File: src/rtl/heater_enable_ctrl.sv
// heater_enable_ctrl: drives the 32-bit heater bank enable vector.
// Banks are switched in and out one at a time on a fixed step interval.
// This keeps supply current from jumping by more than one bank per step.
// A PWM gate with 2^PWM_BITS slots modulates the average heat.
// Optional watchdog: define HEATER_CTRL_WATCHDOG_EN.
// When the watchdog trips, it drops every bank at once and raises a sticky fault.
module heater_enable_ctrl #(
    parameter int WIDTH       = 32,
    parameter int STEP_CYCLES = 1000,
    parameter int PWM_BITS    = 4,
    parameter int WDOG_CYCLES = 1000000
) (
    input  logic                clk,
    input  logic                rst,
    input  logic                start,
    input  logic                stop,
    input  logic [5:0]          target_banks,
    input  logic [PWM_BITS-1:0] duty,
    output logic [WIDTH-1:0]    enable,
    output logic [5:0]          active_count,
    output logic                busy,
    output logic                fault
);

    localparam int               TMR_W      = (STEP_CYCLES > 1) ? $clog2(STEP_CYCLES) : 1;
    localparam logic [TMR_W-1:0] TMR_RELOAD = TMR_W'(STEP_CYCLES - 1);
    localparam logic [5:0]       MAX_BANKS  = 6'(WIDTH);

    typedef enum logic [1:0] {
        IDLE      = 2'd0,
        RAMP_UP   = 2'd1,
        HOLD      = 2'd2,
        RAMP_DOWN = 2'd3
    } state_t;

    state_t              state_q, state_d;
    logic [5:0]          active_q, active_d;
    logic [TMR_W-1:0]    timer_q, timer_d;
    logic [PWM_BITS-1:0] pwm_cnt_q, pwm_cnt_d;
    logic                stopping_q, stopping_d;
    logic [WIDTH-1:0]    enable_q, enable_d;
    logic                fault_q, fault_d;

    logic [5:0]          tgt_clamped;
    logic [5:0]          goal;
    logic [5:0]          step_val;
    state_t              step_state;
    logic                start_acc;
    logic                stop_now;
    logic                do_step;
    logic                wdog_trip;
    logic                pwm_on;
    logic [WIDTH-1:0]    therm;

    // Work out where the ramp is heading and what a single step toward that goal produces.
    always_comb begin
        tgt_clamped = (target_banks > MAX_BANKS) ? MAX_BANKS : target_banks;
        // Accept start only without stop and only when it can do something.
        // In IDLE it needs a non-zero target; otherwise no stop may be pending.
        start_acc   = start && !stop &&
                      ((state_q == IDLE) ? (tgt_clamped != 6'd0) : !stopping_q);
        // Apply a fresh stop in the same cycle, so ramp-down from HOLD starts immediately.
        stop_now    = stopping_q || (stop && (state_q != IDLE));
        goal        = stop_now ? 6'd0 : tgt_clamped;

        if (goal > active_q) begin
            step_val = active_q + 6'd1;
        end else if (goal < active_q) begin
            step_val = active_q - 6'd1;
        end else begin
            step_val = active_q;
        end

        if (step_val == goal) begin
            step_state = (step_val == 6'd0) ? IDLE : HOLD;
        end else begin
            step_state = (goal > active_q) ? RAMP_UP : RAMP_DOWN;
        end
    end

    // Next-state logic: choose when to step, and update the step timer and stop latch.
    always_comb begin
        state_d    = state_q;
        active_d   = active_q;
        timer_d    = timer_q;
        stopping_d = stopping_q || (stop && (state_q != IDLE));
        do_step    = 1'b0;

        case (state_q)
            IDLE:              do_step = start_acc;
            HOLD:              do_step = (goal != active_q);
            RAMP_UP, RAMP_DOWN: do_step = (timer_q == '0);
            default:           do_step = 1'b0;
        endcase

        if (do_step) begin
            state_d  = step_state;
            active_d = step_val;
            timer_d  = TMR_RELOAD;
        end else if (timer_q != '0) begin
            timer_d = timer_q - 1'b1;
        end

        // On a watchdog trip, drop all banks at once with no ramp-down.
        if (wdog_trip) begin
            state_d  = IDLE;
            active_d = 6'd0;
            timer_d  = TMR_RELOAD;
        end

        if (state_d == IDLE) begin
            stopping_d = 1'b0;
        end
    end

    // Build the thermometer mask from the count that will be visible next cycle.
    for (genvar gi = 0; gi < WIDTH; gi++) begin : g_therm
        assign therm[gi] = (32'(active_d) > 32'(gi));
    end

    // Advance the PWM counter and gate the next-cycle enable vector with it.
    always_comb begin
        pwm_cnt_d = pwm_cnt_q + 1'b1;
        pwm_on    = (duty == '0) || (pwm_cnt_d < duty);
        enable_d  = pwm_on ? therm : '0;
    end

`ifdef HEATER_CTRL_WATCHDOG_EN
    localparam int WD_W = $clog2(WDOG_CYCLES + 1);

    logic [WD_W-1:0] wdog_q, wdog_d;

    // Count the cycles with banks on; each accepted start re-arms the count.
    always_comb begin
        wdog_d    = wdog_q;
        wdog_trip = 1'b0;
        fault_d   = fault_q;
        if (start_acc) begin
            wdog_d  = '0;
            fault_d = 1'b0;
        end else if (active_q != 6'd0) begin
            if (wdog_q == WD_W'(WDOG_CYCLES - 1)) begin
                wdog_trip = 1'b1;
                wdog_d    = '0;
                fault_d   = 1'b1;
            end else begin
                wdog_d = wdog_q + 1'b1;
            end
        end
    end

    // Watchdog counter register.
    always_ff @(posedge clk) begin
        if (rst) begin
            wdog_q <= '0;
        end else begin
            wdog_q <= wdog_d;
        end
    end
`else
    // Without the watchdog, this path never trips or faults.
    always_comb begin
        wdog_trip = 1'b0;
        fault_d   = 1'b0;
    end

    // An out-of-range watchdog limit has no meaning in this build.
    if (WDOG_CYCLES < 1) begin : g_wdog_limit_unused
    end
`endif

    // State and output registers; reset overrides everything, including a ramp in progress.
    always_ff @(posedge clk) begin
        if (rst) begin
            state_q    <= IDLE;
            active_q   <= 6'd0;
            timer_q    <= '0;
            pwm_cnt_q  <= '0;
            stopping_q <= 1'b0;
            enable_q   <= '0;
            fault_q    <= 1'b0;
        end else begin
            state_q    <= state_d;
            active_q   <= active_d;
            timer_q    <= timer_d;
            pwm_cnt_q  <= pwm_cnt_d;
            stopping_q <= stopping_d;
            enable_q   <= enable_d;
            fault_q    <= fault_d;
        end
    end

    assign enable       = enable_q;
    assign active_count = active_q;
    assign busy         = (state_q != IDLE);
    assign fault        = fault_q;

endmodule

File: config.mk
export PLATFORM = ihp-sg13g2
export DESIGN_NAME = heater_enable_ctrl
export DESIGN_NICKNAME = d
export VERILOG_FILES = /design/src/rtl/heater_enable_ctrl.sv
export SDC_FILE = /design/constraint.sdc
export NUM_CORES = 1
export LEC_CHECK = 0
export BUFFER_PORTS_ARGS = -buffer_cell sg13g2_buf_2
export CORE_ASPECT_RATIO = 1.75
export CORE_UTILIZATION = 60
export CTS_BUF_LIST = sg13g2_buf_4 sg13g2_buf_8
export DETAILED_ROUTE_END_ITERATION = 10
export PLACE_DENSITY = 0.88
export SLEW_MARGIN = 20
export SYNTH_ARGS = -nofsm -noshare
export SYNTH_HDL_FRONTEND = slang
export SYNTH_SLANG_ARGS = --single-unit
File: constraint.sdc
create_clock -name clk -period 2.65 [get_ports clk]
set_input_delay 0.3975 -clock clk [delete_from_list [all_inputs] [get_ports clk]]
set_output_delay 0.3975 -clock clk [all_outputs]
set_load 0.03 [all_outputs]
==> results.yml, run 1 <==
cts:
  cts.clk_slew.worst_paths_ps: 50
  htreeDepth: 3
  cts_tree: "done"
  insertion_delay_ps: 230
  cts_sinks: 55
  post_cts_resized: 0
  postCtsHoldBufs: 0
  cts_buffer_depth: 2
  root_buffer: "buf_4"
  numCtsBuffers: 9
flow_run:
  max_cap_violations: 0
routing:
  first_pass_iters: 4
  drc: 0
  drtAntennaViolNets: 0
  wl_per_cell_um: 23.7
  dr_total_vias: 3502
  drtIter0Drc: 313
  via_per_inst: 6.39
  wirelength_mm: 13.0
final_layout:
  post-route-util: 0.682
  final_cell_mix: "dfrbpq_1 (55), tiehi (55), buf_2 (55)"
  fin_area_um2: 7310
  syn_to_final_growth_pct: 10.6
  layout.nets: 563
  fin_cells: 548
  fill_cells: 532
  antenna_cells: 0
  drive_gt1_frac: 0.155
synth:
  synth_comb_area_leader: "simple AND/OR/NAND/NOR gates"
  ys_seq_area_frac: 0.408
  syn_area_per_cell_um2: 15.3
  syn_area_um2: 6610
  syn-instance-count: 432
  ys_warn_count: 1
  synth-simple-area-share: 0.262
  synth_xor_xnor_area_share: 0.0396
  ys.flop_type: "dfrbpq_1"
  ys_ff_latch: 55
  muxShareOfSynthArea: 0.00577
  ys_types: 42
  synth-compound-area-share: 0.177
sta:
  worst_slew_pin_slew_ps: 448
  skew_ps: 7.33
  rsz0062_at_grt: "no"
  hold_violations: 0
  max_freq_mhz: 400
  slew_headroom: 0.821
  drv_fanout: 0
  holdWs_ps: 314
  setup_viol: 0
  drv_slew: 0
  fin_crit_sh: 0.944
  finalCriticalPeriod_ps: 2500
worst_setup_path:
  worst-path-max-fanout: 6
  cp-start-kind: "register"
  worstPathRequired_ps: 2730
  critical_path_class: "reg -> reg"
  cp-end-kind: "register"
  cp.arrival_ps: 2580
placed_design:
  gp_congestion: 0.529
  placed_cells: 533
  portBuffers: 52
  hpwl_mm: 10.6
  place_area_um2: 7130
floorplan:
  placementRows: 36
  die_h_um: 174
  start_util: 0.617
  ioPinCount: 54
  taps: 0
  die-area_um2: 19900
  core_um2: 10700
  die_x_um: 114
power_and_ir_drop:
  p_per_area_nw_per_um2: 483
  p_leak_nw: 249
  vdd_drop_max_mv: 8.04
global_route:
  gr-total-overflow: 0
  grt_pass1_wl_mm: 20.6
  globalRoutemetal2Util: 0.253
  grt_pass1_vias: 3319
  antenna_found_initial: 0
  grt_max_degree: 9
  grtUsageTotal: 0.0918
  grt_use_metal3: 0.112
  grt_use_metal4: 0.0164
  top_usage_layer: "Metal2"
worst_hold_path:
  min_path_type: "reg -> reg"
status:
  status: "finished clean"
-- power breakdown --
group / internal [mW] / switching (mW)
sequential: 1.42 / 0.0903
combinational: 0.621 / 1.11
clock: 0.126 / 0.162
-- worst max-delay path: stages, from the launching register on --
cell,delay [ps]
dfrbpq_1,210
o21ai_1,110
buf_2,130
buf_1,140
and4_1,200
nor2_1,60
a221oi_1,280
a221oi_1,230
buf_1,130
buf_1,90
a221oi_1,180
nor4_2,120
nor2_2,130
nand3_1,140
a221oi_1,190
-- synth_stat cells, types with 6 or more instances --
| cell type | number | area share |
|---|---|---|
| a21o_1 | 8 | 0.015 |
| a21oi_1 | 49 | 0.067 |
| a221oi_1 | 14 | 0.031 |
| a22oi_1 | 8 | 0.013 |
| and2_1 | 15 | 0.021 |
| buf_1 | 13 | 0.014 |
| buf_4 | 11 | 0.024 |
| buf_8 | 9 | 0.032 |
| dfrbpq_1 | 55 | 0.41 |
| inv_1 | 15 | 0.012 |
| nand2_1 | 29 | 0.032 |
| nand2b_1 | 17 | 0.023 |
| nand3_1 | 15 | 0.021 |
| nand4_1 | 9 | 0.015 |
| nor2_1 | 42 | 0.046 |
| nor2b_1 | 7 | 0.0096 |
| nor3_1 | 12 | 0.016 |
| o21ai_1 | 30 | 0.041 |
| xnor2_1 | 12 | 0.026 |
| xor2_1 | 6 | 0.013 |
-- logic make-up (layout without fill, tap and decap cells) --
logic type	after synthesis	after routing
compound gates	113	113
xor+xnor	18	18
buf+inv	57	119
flops	55	55
mux	2	2
other cells	2	56
simple gates	185	185
-- registers in the layout, indices dropped and copies added (netlist names) --
name          flops
active_count      6
enable           32
pwm_cnt_q         4
state_q           2
stopping_q        1
timer_q          10
-- worst paths after layout --
check	to	start	cells after the start	slack, ps
max	enable[29]	state_q[1]	14	150
min	pwm_cnt_q[0]	pwm_cnt_q[0]	1	310
max reg2reg	enable[29]	state_q[1]	14	150
min reg2reg	pwm_cnt_q[0]	pwm_cnt_q[0]	1	310
-- cell type report --
| class | count | area [µm²] | share of cell area |
|---|---|---|---|
| clock buffer | 9 | 131 | 0.0179 |
| clock inverter | 1 | 5.44 | 0.000745 |
| inverter | 17 | 96.2 | 0.0132 |
| multi-input combinational | 318 | 3200 | 0.438 |
| sequential | 55 | 2690 | 0.369 |
| tie | 56 | 406 | 0.0556 |
| timing repair buffer | 92 | 775 | 0.106 |
-- routing by layer --
metal	up-vias	part of all wire	wire length, µm
Metal1	1721	-	-
Metal2	1544	0.51	6700
Metal3	234	0.35	4520
Metal4	3	0.14	1780
Metal5	-	0.00077	10
-- metrics by stage --
step                      total power, mW  setup slack (ps)  setup TNS, ps
after floorplan                      2.96               541              0
after global placement               3.15              32.1              0
after detailed placement             3.19             -28.4          -33.8
after CTS                            3.49              95.2              0
after global routing                 3.75              29.5              0
final                                3.53               149              0
-- repair_timing --
action,4_1_cts,5_1_grt
hold endpoints to repair,0,0
setup endpoints to repair,0,20
setup buffers,0,5
Power figures use the tool's default switching activity.
==> run 2: changes to the inputs <==
MAX_ROUTING_LAYER = Metal4   (was unset)
==> run 2 against run 1 <==
Against the previous run: setup slack got worse by 17 ps; non-clock buffer count did not move; power barely moved; utilization did not move; register-to-register slack got worse by 20 ps; die area did not move; wire length barely moved; clock skew fell by 0.81 ps; global-route usage rose by 3.4 points; critical path type unchanged; largest cell class unchanged.
==> results.yml, run 2 (same netlist as run 1, synthesis figures left out) <==
status:
  status: "finished clean"
placed_design:
  placed_cells: 533
  dp_slack_ps: -28.4
  portBuffers: 52
  hpwl_mm: 10.6
  gp_congestion: 0.657
  place_area_um2: 7130
final_layout:
  final_cell_mix: "dfrbpq_1 (55), tiehi (55), buf_2 (55)"
  fin_cells: 548
  post-route-util: 0.682
  fin_area_um2: 7310
  layout.nets: 563
  drive_gt1_frac: 0.155
  fill_cells: 532
  syn_to_final_growth_pct: 10.6
  largest_reg_flops: 32
  antenna_cells: 0
sta:
  holdWs_ps: 311
  fin_crit_sh: 0.950
  tns_ps: 0
  skew_ps: 6.52
  worst_slew_pin_slew_ps: 446
  setup_viol: 0
  drv_fanout: 0
  hold_violations: 0
  max_freq_mhz: 397
  slew_headroom: 0.822
  finalCriticalPeriod_ps: 2520
  worst_slack_ps: 132
  rsz0062_at_grt: "no"
  drv_slew: 0
flow_run:
  max_cap_violations: 0
routing:
  route.metal3.wl_mm: 4.54
  via_per_inst: 6.43
  metal4WireLength_mm: 1.59
  first_pass_iters: 4
  drtAntennaViolNets: 0
  wl_per_cell_um: 23.7
  wirelength_mm: 13.0
  drtIter0Drc: 315
  wirelength_metal2_mm: 6.88
  top_layer: "Metal4"
  dr_total_vias: 3521
  drc: 0
cts:
  postCtsHoldBufs: 0
  root_buffer: "buf_4"
  cts_tree: "done"
  cts_buffer_depth: 2
  htreeDepth: 3
  cts_sinks: 55
  numCtsBuffers: 9
  cts.clk_slew.worst_paths_ps: 50
  insertion_delay_ps: 230
  post-cts-setup-buffer-count: 0
  post_cts_resized: 0
floorplan:
  start_util: 0.617
  taps: 0
  die_x_um: 114
  placementRows: 36
  ioPinCount: 54
  die_h_um: 174
  core_um2: 10700
  die-area_um2: 19900
worst_setup_path:
  cp-end-kind: "register"
  worstPathRequired_ps: 2760
  critical_path_class: "reg -> reg"
  worst-path-max-fanout: 7
  r2r_slack_ps: 130
  cp.arrival_ps: 2630
  cp-start-kind: "register"
global_route:
  grt_pass1_vias: 3341
  grtUsageTotal: 0.126
  grt_max_degree: 9
  gr-total-overflow: 0
  grt_pass1_wl_mm: 20.7
  antenna_found_initial: 0
worst_hold_path:
  min_path_type: "reg -> reg"
power_and_ir_drop:
  vdd_drop_max_mv: 8.14
  p_per_area_nw_per_um2: 483
  p_leak_nw: 249
  design_power_total_mw: 3.53
[run 2: cell counts in the layout (fill, tap and decap cells not counted)]
Identical to the previous run, type by type.
[run 2: cell type report]
cell class / count / area [µm²] / area share
timing repair buffer: 92 / 775 / 0.106
tie: 56 / 406 / 0.0556
inverter: 17 / 96.2 / 0.0132
clock inverter: 1 / 5.44 / 0.000745
clock buffer: 9 / 131 / 0.0179
sequential: 55 / 2690 / 0.369
multi-input combinational: 318 / 3200 / 0.438
[run 2: worst max-delay path, cell delays in order, from the launching register on]
cell and delay (ps):
dfrbpq_1 210, o21ai_1 120, buf_2 130, buf_1 130, and4_1 200, nor2_1 60, a221oi_1 300, buf_1 220
a21oi_2 120, buf_1 160, nand4_1 100, and4_1 280, a21oi_1 150, o21ai_1 120, and2_1 110
[run 2: path summary, 6_finish.rpt]
path,endpoint,depth (start not counted),from
setup / recovery,enable[10],14,state_q[0]
hold / removal,pwm_cnt_q[0],1,pwm_cnt_q[0]
setup reg to reg,enable[10],14,state_q[0]
hold reg to reg,pwm_cnt_q[0],1,pwm_cnt_q[0]
[run 2: layer usage]
metal   global-route usage  vias up
Metal5                   -        -
Metal4              0.0164        0
Metal3               0.112      218
Metal2               0.254     1583
Metal1                   -     1720
[run 2: power breakdown]
group | internal [mW] | switching [mW] | total (mW)
registers | 1.42 | 0.0889 | 1.51
clock network | 0.126 | 0.162 | 0.289
logic | 0.622 | 1.11 | 1.73
total | 2.17 | 1.36 | 3.53
==> run 3: changes to the inputs <==
--- a/config.mk
+++ b/config.mk
@@ -13,4 +13,5 @@
 export MAX_ROUTING_LAYER = Metal4
 export PLACE_DENSITY = 0.88
+export REMOVE_ABC_BUFFERS = 1
 export SLEW_MARGIN = 20
 export SYNTH_ARGS = -nofsm -noshare
==> constraint.sdc (replaced) <==
create_clock -name clk -period 2.65 [get_ports clk]
set_input_delay 0.3975 -clock clk [delete_from_list [all_inputs] [get_ports clk]]
set_output_delay 0.3975 -clock clk [all_outputs]
set_load 0.01 [all_outputs]
==> run 3 against run 2 <==
Against the previous run: maximum frequency increased by 5.5%; non-clock buffer count did not move; utilization is 0.051 points lower.
==> results.yml, run 3 (same netlist as run 1, synthesis figures left out) <==
floorplan:
  ioPinCount: 54
  taps: 0
  die_x_um: 114
  start_util: 0.617
  die_h_um: 174
  die-area_um2: 19900
  core_um2: 10700
  placementRows: 36
worst_setup_path:
  worstPathRequired_ps: 2770
  critical_path_class: "reg -> reg"
  cp-start-kind: "register"
  cp_top_family: "compound AO/OA/AOI/OAI gates"
  worst-path-max-fanout: 7
  critical_path.max_stage_delay_ps: 280
  cp-end-kind: "register"
  path_buf_inv: 3
  critPathSlowestCell: "o21ai_1"
  worstPathCellList: "o21ai_1, buf_1, nand3_1, a22oi_1, nand2_1, a221oi_1, buf_2, buf_2, nand3b_1, and4_1, a21oi_1, o21ai_1, and2_1"
  cp.arrival_ps: 2510
sta:
  fin_crit_sh: 0.901
  setup_viol: 0
  drv_slew: 0
  worst_slew_pin_slew_ps: 418
  hold_violations: 0
  finalCriticalPeriod_ps: 2390
  tns_ps: 0
  slew_headroom: 0.833
  skew_ps: 5.52
  max_freq_mhz: 419
  drv_fanout: 0
  rsz0062_at_grt: "no"
placed_design:
  hpwl_mm: 10.2
  gp_congestion: 0.628
  portBuffers: 52
power_and_ir_drop:
  p_seq_frac: 0.446
  swShare: 0.360
  p_per_area_nw_per_um2: 465
  p_clk_frac: 0.085
  design_power_total_mw: 3.39
  vdd_drop_max_mv: 5.33
  switchingPower_mw: 1.22
  p_leak_nw: 244
  power_frac_comb: 0.469
  p_int_mw: 2.17
global_route:
  grt_pass1_wl_mm: 20.2
  grt_use_metal4: 0.00888
  grt_use_metal3: 0.112
  globalRoutemetal2Util: 0.249
  top_usage_layer: "Metal2"
  gr-total-overflow: 0
  grt_max_degree: 9
  grt_pass1_vias: 3214
  grtUsageTotal: 0.123
  antenna_found_initial: 0
cts:
  cts_tree: "done"
  htreeDepth: 3
  numCtsBuffers: 9
  post_cts_resized: 0
  cts_buffer_depth: 2
  cts_sinks: 55
  postCtsHoldBufs: 0
  root_buffer: "buf_4"
  insertion_delay_ps: 240
  cts.clk_slew.worst_paths_ps: 50
  post-cts-setup-buffer-count: 0
final_layout:
  final_cell_mix: "buf_2 (56), dfrbpq_1 (55), tiehi (55)"
  layout.nets: 563
  layout_commonest_cell: "buf_2"
  syn_to_final_growth_pct: 10.5
  largest_reg_flops: 32
  drive_gt1_frac: 0.155
  antenna_cells: 0
routing:
  drc: 0
  wl_per_cell_um: 22.7
  drtIter0Drc: 331
  via_per_inst: 6.25
  wirelength_mm: 12.4
  first_pass_iters: 5
  dr_total_vias: 3427
  drtAntennaViolNets: 0
worst_hold_path:
  min_path_type: "reg -> reg"
status:
  status: "finished clean"
flow_run:
  max_cap_violations: 0
[run 3: cell count changes in the layout (fill, tap and decap cells not counted)]
cell	delta
buf_4	-1
buf_2	+1
[run 3: stage by stage]
stage	instances	utilization	setup WS (ps)	hold slack, ps	cell area, µm²
4_1_cts	544	0.679	150	314	7270
2_1_floorplan	446	-	-13.3	278	6400
6_report	548	0.682	263	312	7300
3_3_place_gp	534	0.666	181	298	7130
5_1_grt	548	0.682	37.6	338	7300
3_5_place_dp	534	0.666	35.8	300	7130
[run 3: final timing paths]
kind,depth (start not counted),slack [ps],startpoint,end
worst min-delay path,2,310,timer_q[9],timer_q[9]
worst max-delay path,13,260,state_q[1],enable[10]
worst min register to register,2,310,timer_q[9],timer_q[9]
worst max register to register,13,260,state_q[1],enable[10]
[run 3: layer usage]
metal   vias up  wire, µm
Metal1     1715         -
Metal2     1510      6530
Metal3      202      4410
Metal4        0      1490
Metal5        -         0
[run 3: tightest hold or removal path, stage by stage (launching register included)]
cell      delay, ps
dfrbpq_1        180
o21ai_1          40
a21oi_1          50
[run 3: power groups by stage]
| stage | Clock [mW] | Combinational [mW] | Sequential (mW) |
|---|---|---|---|
| after floorplan | 0 | 0.992 | 1.56 |
| after global placement | 0 | 1.50 | 1.53 |
| after detailed placement | 0 | 1.53 | 1.53 |
| after CTS | 0.298 | 1.54 | 1.52 |
| after global routing | 0.330 | 1.76 | 1.53 |
| final | 0.287 | 1.59 | 1.51 |
[run 3: area by class of cell]
type	count	area [µm²]
inverters	17	96.2
repair buffers	92	769
clock buffers	9	131
multi-input cells	318	3200
tie cells	56	406
flip-flops and latches	55	2690
fillers	556	3410
clock inverters	1	5.44
